$ cat config.mk
export PLATFORM = asap7
export DESIGN_NAME = msdap_p2s_tx
export DESIGN_NICKNAME = d
export VERILOG_FILES = /design/src/rtl/msdap_p2s_tx.sv
export SDC_FILE = /design/constraint.sdc
export NUM_CORES = 1
export LEC_CHECK = 0
export BUFFER_PORTS_ARGS = -buffer_cell BUFx2_ASAP7_75t_R
export CELL_PAD_IN_SITES_DETAIL_PLACEMENT = 2
export CELL_PAD_IN_SITES_GLOBAL_PLACEMENT = 2
export CORE_ASPECT_RATIO = 0.5
export CORE_MARGIN = 0.5
export CORE_UTILIZATION = 35
export CORNER = TC
export CTS_CLUSTER_DIAMETER = 15
export DETAILED_ROUTE_END_ITERATION = 6
export MAX_ROUTING_LAYER = M5
export PLACE_DENSITY_LB_ADDON = 0.08
export SYNTH_ARGS = -nofsm -noshare
export SYNTH_HDL_FRONTEND = slang
export SYNTH_SLANG_ARGS = --single-unit
$ cat constraint.sdc
# times in ps, capacitances in fF
create_clock -name clk -period 225 [get_ports clk]
set_input_delay 11.25 -clock clk [delete_from_list [all_inputs] [get_ports clk]]
set_output_delay 11.25 -clock clk [all_outputs]
set_load 1 [all_outputs]
$ cat src/rtl/msdap_p2s_tx.sv
// Output-side parallel-to-serial transmitter for the MSDAP datapath.
// Shifts left/right words out MSB-first on shift_en, with frame, done and overrun status.
module msdap_p2s_tx #(
    parameter int WIDTH = 40,
    parameter int CNT_W = 6
) (
    input  logic             clk,
    input  logic             reset_n,
    input  logic             p2s_clear,
    input  logic             p2s_load,
    input  logic [WIDTH-1:0] data_l,
    input  logic [WIDTH-1:0] data_r,
    input  logic             shift_en,
    output logic             out_l,
    output logic             out_r,
    output logic             out_frame,
    output logic             busy,
    output logic             done,
    output logic             overrun
);

    typedef enum logic {
        IDLE,
        SHIFT
    } state_t;

    localparam logic [CNT_W-1:0] LAST_IDX = CNT_W'(WIDTH - 1);

    state_t           state_q, state_d;
    logic [WIDTH-1:0] sreg_l_q, sreg_l_d;
    logic [WIDTH-1:0] sreg_r_q, sreg_r_d;
    logic [CNT_W-1:0] bit_cnt_q, bit_cnt_d;
    logic             done_q, done_d;
    logic             overrun_q, overrun_d;
    logic             last_strobe;

    assign last_strobe = shift_en && (bit_cnt_q == '0);

    always_comb begin
        state_d   = state_q;
        sreg_l_d  = sreg_l_q;
        sreg_r_d  = sreg_r_q;
        bit_cnt_d = bit_cnt_q;
        done_d    = 1'b0;
        overrun_d = overrun_q;

        case (state_q)
            IDLE: begin
                if (p2s_load) begin
                    sreg_l_d  = data_l;
                    sreg_r_d  = data_r;
                    bit_cnt_d = LAST_IDX;
                    state_d   = SHIFT;
                end
            end
            SHIFT: begin
                // A load is only legal on the strobe that consumes the final bit.
                if (p2s_load && !last_strobe) begin
                    overrun_d = 1'b1;
                end
                if (shift_en) begin
                    sreg_l_d = sreg_l_q << 1;
                    sreg_r_d = sreg_r_q << 1;
                    if (bit_cnt_q == '0) begin
                        done_d = 1'b1;
                        if (p2s_load) begin
                            sreg_l_d  = data_l;
                            sreg_r_d  = data_r;
                            bit_cnt_d = LAST_IDX;
                        end else begin
                            state_d = IDLE;
                        end
                    end else begin
                        bit_cnt_d = bit_cnt_q - CNT_W'(1);
                    end
                end
            end
            default: state_d = IDLE;
        endcase
    end

    always_ff @(posedge clk) begin
        if (!reset_n || p2s_clear) begin
            state_q   <= IDLE;
            sreg_l_q  <= '0;
            sreg_r_q  <= '0;
            bit_cnt_q <= '0;
            done_q    <= 1'b0;
            overrun_q <= 1'b0;
        end else begin
            state_q   <= state_d;
            sreg_l_q  <= sreg_l_d;
            sreg_r_q  <= sreg_r_d;
            bit_cnt_q <= bit_cnt_d;
            done_q    <= done_d;
            overrun_q <= overrun_d;
        end
    end

    assign busy      = (state_q == SHIFT);
    assign out_l     = busy && sreg_l_q[WIDTH-1];
    assign out_r     = busy && sreg_r_q[WIDTH-1];
    assign out_frame = busy && (bit_cnt_q == LAST_IDX);
    assign done      = done_q;
    assign overrun   = overrun_q;

endmodule
==> results by group, run 1 <==
Floorplan
  – DIE AREA: roughly 220 µm²
  – Die width: a little over 20 µm
  – Die Height: approximately 11 µm
  – Starting Density: 0.3550
  – Rows: 36
  – I/O pins: ~90
  – Core area: between 150 and 200 µm²

Synth
  – Flops & latches, synth: 89
  – Leading area contributor after synthesis: DFFHQNx1
  – Syn_area_per_cell: roughly 0.16 µm²
  – Seq/Total Area, Yosys: 0.3848
  – Yosys cell types: 28
  – Ranking of synthesized cells by area: DFFHQNx1 (38%), AOI221x1 (24%), OA21x2 (13%)
  – Synth Net Count: 519
  – Cell Area, Synth: between 60 and 70 µm²
  – Yosys warns: 1
  – Synth top area share: 0.3848
  – Synth Instances: about 430

STA
  – Final-report setup violation count: just over 80
  – Tightest Pin Transition: about 120 ps
  – Min Tclk post-route: between 200 and 300 ps
  – Fmax: 3893 MHz
  – Hold Vio Cnt, Final: 0
  – Setup Skew: about 5 ps
  – Final period utilization: 1.142
  – RSZ-0062 raised after global routing: yes
  – Fin. max-slew vios: 0
  – Setup WS post-layout: -31.84 ps
  – Max-slew headroom: 0.6358

Power and ir drop
  – Cell area power density: 11,100 nW/µm²
  – Total power: between 1 and 1.5 mW
  – Leak: around 90 nW
  – Sw power: around 320 µW
  – Clk network pwr share: 0.244
  – Sequential Power Share: 0.459
  – Sw Ratio: 0.2846
  – Pint: between 700 and 800 µW
  – Comb power frac: 0.297
  – Max VDD drop: ~0.0038 V

Worst setup path
  – Crit-path cells: AND4x1, AO21x2, BUFx6f, BUFx12f, BUFx12f, OA21x2, AOI221x1
  – CP max stage cell: DFFHQNx1
  – Critical path peak fanout: 7
  – Critical path class: reg -> reg
  – Crit path from: bit_cnt_q[2]
  – Crit path DAT: about 310 ps
  – Worst reg2reg path startpoint: bit_cnt_q[2]
  – CP most frequent cell: BUFx12f
  – Slowest cell delay on critical path: about 65 ps
  – CP required: 277 ps
  – Critical Path Start Type: flip-flop
  – Crit end category: flip-flop

Routing
  – 1st-iter DRT viols: ~90
  – Detailed Routing Iterations Pass 1: 3
  – Post-DRT Antenna Nets: 0
  – WL/cell: 2.228 µm
  – Vias/cell: 6.759
  – Via count: ~5.5k
  – DRC violations left: 0
  – Post-Route WL: 1.809 mm

Global route
  – Vias in the first global route: around 5.5k
  – Global-route wire length before repair: about 2.8 mm
  – Gr usage total: 0.1281
  – Congestion Overflow GR: 0
  – Largest net degree at the start of global routing: between 40 and 50

Place
  – Post-DP HPWL: just over 900 µm
  – Number of port buffers: 90
  – Dpl ws: -10.16 ps
  – GPL Wtd Cong: 0.5455

Min path
  – Hold_sp: data_r[28]
  – Min-delay worst type: in -> reg

Layout
  – # diodes: 0
  – Nets@finish: ~820
  – Area grow syn2layout: 48.34%
  – Commonest cells after routing, fill and taps aside: BUFx2 (256), DFFHQNx1 (89), OA21x2 (83)
  – Share of cells above drive strength 1: 0.6284
  – Most frequent standard cell in the layout excluding fill and tap cells: BUFx2

Clock tree
  – Inserted Clock Buffers: 9
  – Reg clk slew, reported paths: between 20 and 30 ps
  – Clk sinks: slightly below 90
  – Clock Tree Buf Depth: 2
  – CTS tree: built
  – Clock Latency Late Sink: ~66 ps
  – Clock root buffer: BUFx4
  – H-tree levels: 3

Job
  – MaxCap Viol Count: 0

Status
  – Status: complete, but fails checks
  – Failing checks: negative setup slack
[registers in the layout, indices dropped and copies added (netlist names)]
name / count
bit_cnt_q: 6
busy: 1
sreg_l_q: 40
overrun: 1
sreg_r_q: 40
done: 1
[area by class of cell]
type	count	area [µm²]
Fill cell	1206	89.96
Multi-Input combinational cell	287	37.35
Timing Repair Buffer	338	32.60
Sequential cell	89	25.95
Tap cell	72	2.100
Clock buffer	13	1.385
Inverter	11	0.5103
Clock inverter	2	0.1458
[cell usage after synthesis]
master,n
BUFx3,1
OA21x2,83
OR2x2,1
AO21x1,4
AND4x1,3
AO221x1,2
AND3x1,6
AND2x2,6
AOI211x1,2
AOI221x1,79
BUFx4f,4
OR4x1,1
XOR2x2,1
OA22x2,1
AO21x2,1
DFFHQNx1,89
INVx1,10
OR3x1,1
NAND2x1,81
BUFx6f,9
OR5x1,2
AOI21x1,6
OA211x2,2
AO32x1,1
INVx2,1
BUFx12f,2
NOR2x1,4
BUFx2,31
[power by group through the flow]
stage / clock network [mW] / registers (mW) / logic [mW]
floorplan: 0 / 0.528 / 0.161
global placement: 0 / 0.530 / 0.217
detailed placement: 0 / 0.529 / 0.217
CTS: 0.276 / 0.510 / 0.310
global route: 0.291 / 0.511 / 0.345
finish: 0.271 / 0.510 / 0.330
[layer usage]
| metal | routed length [µm] | part of all wire | track usage |
|---|---|---|---|
| M2 | 799 | 0.44 | 0.2384 |
| M3 | 876 | 0.48 | 0.1948 |
| M4 | 93 | 0.051 | 0.02687 |
| M5 | 40 | 0.022 | 0.01784 |
| M6 | 0 | 0 | - |
| M7 | 0 | 0 | - |
[worst paths after layout]
check | to | slack (ps) | depth (start not counted)
max reg2reg | sreg_r_q[16] | -32 | 7
min reg2reg | sreg_l_q[22] | 60 | 1
max | sreg_r_q[16] | -32 | 7
min | sreg_r_q[28] | 2 | 5
[critical path, delay by kind of cell (launching register included)]
kind | cells | cell delay [ps]
compound gates | 3 | 80
buf+inv | 3 | 67
flops | 1 | 65
simple gates | 1 | 26
[repair_timing]
action                                  4_1_cts  5_1_grt
gates resized for setup                      99       31
hold buffers                                130       35
setup buffers                                14        9
endpoints found under the setup margin       80       85
cloned                                       19        1
pin swaps                                    12       20
endpoints found under the hold margin        88       22
[kinds of logic after synthesis]
kind of cell / share of synthesized area
flops: 0.3848
buf+inv: 0.07631
xor+xnor: 0.002378
simple gates: 0.1379
compound gates: 0.3986
[metrics by stage]
step	hold slack [ps]	cells	cell area, µm²	util	TNS [ps]
CTS	-28.24	775	96.32	0.5069	-1428
finish	2.449	812	100.0	0.5266	-1694
detailed placement	44.63	597	77.01	0.4053	-380.2
global placement	43.58	597	77.01	0.4053	-243.1
floorplan	22.10	434	67.45	-	-1301
global route	-0.9917	812	100.0	0.5266	-2238
Power figures use the tool's default switching activity.
==> inputs of run 2 (changes only) <==
--- a/config.mk
+++ b/config.mk
@@ -8,7 +8,7 @@
 export BUFFER_PORTS_ARGS = -buffer_cell BUFx2_ASAP7_75t_R
 export CELL_PAD_IN_SITES_DETAIL_PLACEMENT = 2
 export CELL_PAD_IN_SITES_GLOBAL_PLACEMENT = 2
-export CORE_ASPECT_RATIO = 0.5
+export CORE_ASPECT_RATIO = 0.9
 export CORE_MARGIN = 0.5
 export CORE_UTILIZATION = 35
 export CORNER = TC
==> results by group, run 2 (same netlist as run 1, synthesis figures left out) <==
Clock tree
  – CTS tree: built
  – Clock root buffer: BUFx4
  – Clk sinks: between 80 and 90
  – Inserted Clock Buffers: 9
  – Reg clk slew, reported paths: between 30 and 40 ps
  – Clock Tree Buf Depth: 2
  – Clock Latency Late Sink: 67 ps
  – H-tree levels: 3

Routing
  – Detailed Routing Iterations Pass 1: 3
  – WL/cell: 2.081 µm
  – Vias/cell: 6.568
  – Wire length on M4: 70 µm
  – DRT M2 WL: around 730 µm
  – Post-Route WL: between 1.5 and 2 mm
  – 1st-iter DRT viols: 74
  – Post-DRT Antenna Nets: 0
  – DRC violations left: 0
  – M3 Wirelength: 862 µm
  – Via count: roughly 5.4k

Place
  – GPL Wtd Cong: roughly 0.54
  – Post-DP HPWL: ~960 µm
  – Dpl ws: -5.093 ps
  – Number of port buffers: 90

Worst setup path
  – CP most frequent cell: BUFx6f
  – CP max stage cell: DFFHQNx1
  – Slowest cell delay on critical path: between 50 and 60 ps
  – Crit path DAT: approximately 300 ps
  – CP required: between 200 and 300 ps
  – Critical Path Start Type: flip-flop
  – Critical path class: reg -> reg
  – Crit end category: flip-flop
  – Crit-path cells: BUFx3, AND3x1, AO21x2, BUFx6f, BUFx6f, OA21x2, AOI221x1
  – Critical path peak fanout: 10

Layout
  – Commonest cells after routing, fill and taps aside: BUFx2 (259), DFFHQNx1 (89), OA21x2 (83)
  – Most frequent standard cell in the layout excluding fill and tap cells: BUFx2
  – Area grow syn2layout: 41.25%
  – Nets@finish: between 800 and 900
  – Share of cells above drive strength 1: 0.6003
  – # diodes: 0
  – Biggest regs: sreg_l_q: 40 flops, sreg_r_q: 40 flops, bit_cnt_q: 6 flops

Global route
  – M3 usage: 0.1888
  – Congestion Overflow GR: 0
  – Top Usage Layer GRT: M2
  – Vias in the first global route: roughly 5.5k
  – Gr usage total: 0.1201
  – M2 GRT Util: 0.2113
  – Global-route wire length before repair: 2.635 mm
  – Grt M4 use: 0.02866
  – Largest net degree at the start of global routing: 31

STA
  – Final-report setup violation count: 81
  – TNS Setup: -1884 ps
  – Hold_ws: 3.149 ps
  – Hold Vio Cnt, Final: 0
  – Min Tclk post-route: about 260 ps
  – RSZ-0062 raised after global routing: yes
  – Max-slew headroom: 0.7511
  – Setup WS post-layout: -32.27 ps
  – Fmax: between 3000 and 4000 MHz
  – Tightest Pin Transition: approximately 80 ps
  – Fin. max-slew vios: 0
  – Final period utilization: 1.143
  – Setup Skew: 5.337 ps

Floorplan
  – Rows: 48
  – Starting Density: 0.3569
  – I/O pins: 91
  – Die Height: between 10 and 15 µm
  – Core area: 189.0 µm²
  – DIE AREA: 221.5 µm²
  – Die width: between 15 and 20 µm

Power and ir drop
  – Leak: 79.70 nW
  – Cell area power density: approximately 12,000 nW/µm²
  – Max VDD drop: between 0.004 and 0.005 V

Min path
  – Min-delay worst type: in -> reg

Status
  – Status: complete, but fails checks
  – Failing checks: negative setup slack

Job
  – MaxCap Viol Count: 0
[run 2: changes by cell type in the layout (fill, tap and decap cells not counted), moves of 3 or more]
| cell | before | now |
|---|---|---|
| BUFx12f | 28 | 10 |
| BUFx2 | 256 | 259 |
| BUFx6f | 29 | 23 |
| NAND2x1 | 67 | 81 |
| NAND2x2 | 14 | 0 |
[run 2: critical path: cells and delay by family (launching register included)]
| kind | cells | cell delay [ps] |
|---|---|---|
| AOI/OAI and AO/OA | 3 | 81 |
| buffers and inverters | 3 | 78 |
| DFF | 1 | 57 |
| and+or+nand+nor | 1 | 19 |
[run 2: through the flow]
| step | std cells | instance area, µm² | total power [mW] | util |
|---|---|---|---|---|
| after floorplan | 434 | 67.45 | 0.6883 | - |
| after global placement | 615 | 76.95 | 0.7403 | 0.4073 |
| after detailed placement | 615 | 76.95 | 0.7413 | 0.4073 |
| after CTS | 777 | 91.90 | 1.125 | 0.4863 |
| after global routing | 819 | 95.27 | 1.168 | 0.5042 |
| final | 819 | 95.27 | 1.132 | 0.5042 |
[run 2: timing repair]
item / 4_1_cts / 5_1_grt
gates resized for setup: 41 / 12
endpoints found under the setup margin: 69 / 84
setup buffers: 6 / 2
hold endpoints to repair: 87 / 26
hold buffers: 130 / 40
pin swaps: 3 / 2
gates cloned: 10 / 1
[run 2: path summary, 6_finish.rpt]
| path | from | to | slack, ps | depth (start not counted) |
|---|---|---|---|---|
| worst max-delay path | bit_cnt_q[1] | sreg_l_q[28] | -32 | 7 |
| worst min-delay path | data_r[26] | sreg_r_q[26] | 3 | 5 |
| worst max register to register | bit_cnt_q[1] | sreg_l_q[28] | -32 | 7 |
| worst min register to register | sreg_l_q[20] | sreg_l_q[20] | 60 | 1 |
[run 2: power by group]
| group | leakage [nW] | internal (mW) | switching, mW |
|---|---|---|---|
| Clock | 2.83 | 0.173 | 0.165 |
| Sequential | 19.8 | 0.494 | 0.0152 |
| Combinational | 57.0 | 0.156 | 0.129 |
| Total | 79.7 | 0.823 | 0.309 |
[run 2: layout make-up]
| cell class | instances | area (µm²) |
|---|---|---|
| Tap cell | 96 | 2.799 |
| Clock buffer | 14 | 1.997 |
| Inverter | 11 | 0.5395 |
| Multi-Input combinational cell | 287 | 36.38 |
| Sequential cell | 89 | 25.95 |
| Clock inverter | 2 | 0.1458 |
| Timing Repair Buffer | 320 | 27.45 |
| Fill cell | 1232 | 93.69 |
[run 2: routing by layer]
| layer | vias to the layer above | share of wire |
|---|---|---|
| M1 | 2186 | - |
| M2 | 2988 | 0.43 |
| M3 | 151 | 0.51 |
| M4 | 54 | 0.041 |
| M5 | 0 | 0.023 |
| M6 | 0 | 0 |
| M7 | - | 0 |
==> inputs of run 3 (changes only) <==
--- a/config.mk
+++ b/config.mk
@@ -6,11 +6,11 @@
 export NUM_CORES = 1
 export LEC_CHECK = 0
 export BUFFER_PORTS_ARGS = -buffer_cell BUFx2_ASAP7_75t_R
-export CELL_PAD_IN_SITES_DETAIL_PLACEMENT = 2
+export CELL_PAD_IN_SITES_DETAIL_PLACEMENT = 1
 export CELL_PAD_IN_SITES_GLOBAL_PLACEMENT = 2
 export CORE_ASPECT_RATIO = 0.9
 export CORE_MARGIN = 0.5
-export CORE_UTILIZATION = 35
+export CORE_UTILIZATION = 42
 export CORNER = TC
 export CTS_CLUSTER_DIAMETER = 15
 export DETAILED_ROUTE_END_ITERATION = 6
==> constraint.sdc (replaced) <==
# times in ps, capacitances in fF
create_clock -name clk -period 310 [get_ports clk]
set_input_delay 15.5 -clock clk [delete_from_list [all_inputs] [get_ports clk]]
set_output_delay 15.5 -clock clk [all_outputs]
set_load 1 [all_outputs]
==> results by group, run 3 (same netlist as run 1, synthesis figures left out) <==
Floorplan
  – DIE AREA: 186.9 µm²
  – Core area: approximately 160 µm²
  – Rows: 44
  – I/O pins: approximately 90
  – Die Height: around 13 µm
  – Starting Density: 0.4274
  – Die width: between 10 and 15 µm

Layout
  – # fillers: 1,124
  – Nets@finish: 757
  – Biggest regs: sreg_l_q: 40 flops, sreg_r_q: 40 flops, bit_cnt_q: 6 flops
  – Share of cells above drive strength 1: 0.5716
  – Commonest cells after routing, fill and taps aside: BUFx2 (261), DFFHQNx1 (89), OA21x2 (83)
  – Most frequent standard cell in the layout excluding fill and tap cells: BUFx2
  – Area grow syn2layout: 30.22%
  – # diodes: 0

Worst setup path
  – CP required: approximately 360 ps
  – Crit path from: bit_cnt_q[2]
  – Worst reg2reg path startpoint: bit_cnt_q[2]
  – Slowest cell delay on critical path: 72 ps
  – Critical path class: reg -> reg
  – Crit path DAT: between 300 and 400 ps
  – Crit-path cells: AND4x1, AO21x2, BUFx10, OA21x2, AOI221x1
  – Critical Path Start Type: flip-flop
  – Crit end category: flip-flop
  – Critical path peak fanout: 65
  – CP max stage cell: DFFHQNx1

Min path
  – Hold_sp: data_r[11]
  – Min-delay worst type: in -> reg

STA
  – Setup Skew: about 4.8 ps
  – Final-report setup violation count: 0
  – Fin. max-slew vios: 0
  – Final period utilization: 0.9298
  – Min Tclk post-route: just under 300 ps
  – Fmax: roughly 3500 MHz
  – TNS Setup: 0 ps
  – Tightest Pin Transition: approximately 130 ps
  – Max-slew headroom: 0.6009
  – Hold_ws: between 9 and 10 ps
  – Hold Vio Cnt, Final: 0
  – RSZ-0062 raised after global routing: no

Routing
  – DRT M2 WL: between 500 and 600 µm
  – Via count: between 5k and 6k
  – 1st-iter DRT viols: around 70
  – Post-DRT Antenna Nets: 0
  – Vias/cell: around 6.7
  – Detailed Routing Iterations Pass 1: 3
  – M3 Wirelength: about 720 µm
  – WL/cell: 1.878 µm
  – Wire length on M4: about 60 µm
  – Post-Route WL: approximately 1.4 mm
  – DRC violations left: 0

Status
  – Status: finished, final reports clean

Clock tree
  – Clock Latency Late Sink: around 67 ps
  – Post-CTS Setup Bufs: 0
  – Clock root buffer: BUFx4
  – Clk sinks: between 80 and 90
  – Clock Tree Buf Depth: 2
  – Reg clk slew, reported paths: roughly 28 ps
  – Inserted Clock Buffers: 9
  – CTS tree: built
  – H-tree levels: 3

Job
  – MaxCap Viol Count: 0

Place
  – GPL Wtd Cong: 0.5524
  – Number of port buffers: 90
  – Post-DP HPWL: between 800 and 900 µm

Global route
  – Global-route wire length before repair: 2.297 mm
  – Vias in the first global route: approximately 5.0k
  – Largest net degree at the start of global routing: 66
  – Congestion Overflow GR: 0
  – Gr usage total: 0.1224

Power and ir drop
  – Max VDD drop: ~0.0024 V
  – Leak: about 65 nW
  – Cell area power density: about 8700 nW/µm²
run 3: path summary, 6_finish.rpt:
path	to	slack, ps	depth (start not counted)
min reg2reg	sreg_r_q[26]	61	1
min	sreg_r_q[11]	10	5
max	sreg_r_q[12]	22	5
max reg2reg	sreg_r_q[12]	22	5
run 3: cell type report:
cell class,count,area [µm²],area share
multi-input combinational,287,36.36,0.4140
inverter,11,0.4957,0.005644
clock inverter,4,0.2916,0.003320
tap,88,2.566,0.02922
sequential,89,25.95,0.2955
timing repair buffer,274,20.66,0.2352
clock buffer,12,1.502,0.01710
run 3: worst max-delay path: cells and delay by family (launching register included):
kind | cells | cell delay [ps]
AO/OA/AOI/OAI | 3 | 99
AND/OR/NAND/NOR | 1 | 35
flip-flops | 1 | 72
buffers and inverters | 1 | 38
run 3: per-layer routing:
layer | share of wire | GRT usage | up-vias
M1 | - | - | 2094
M2 | 0.42 | 0.2151 | 2773
M3 | 0.50 | 0.1880 | 171
M4 | 0.042 | 0.02502 | 71
M5 | 0.038 | 0.03036 | 0
M6 | 0 | - | 0
M7 | 0 | - | -
run 3: power breakdown:
group          internal (mW)  switching, mW
combinational         0.0920         0.0849
clock                 0.0960          0.120
sequential             0.359         0.0115
run 3: what timing repair did:
action / in CTS / in global routing
gates resized for setup: 0 / 0
hold buffers: 121 / 48
hold endpoints to repair: 89 / 27
run 3: metrics by stage:
stage	area [µm²]	instances	utilization	total power, mW	setup WS, ps
6_report	87.83	765	0.5565	0.7631	21.76
5_1_grt	87.83	765	0.5565	0.7864	13.79
3_3_place_gp	73.72	580	0.4671	0.5252	48.19
2_1_floorplan	67.45	434	-	0.4996	57.55
3_5_place_dp	73.72	580	0.4671	0.5261	43.51
4_1_cts	84.33	717	0.5344	0.7568	34.17
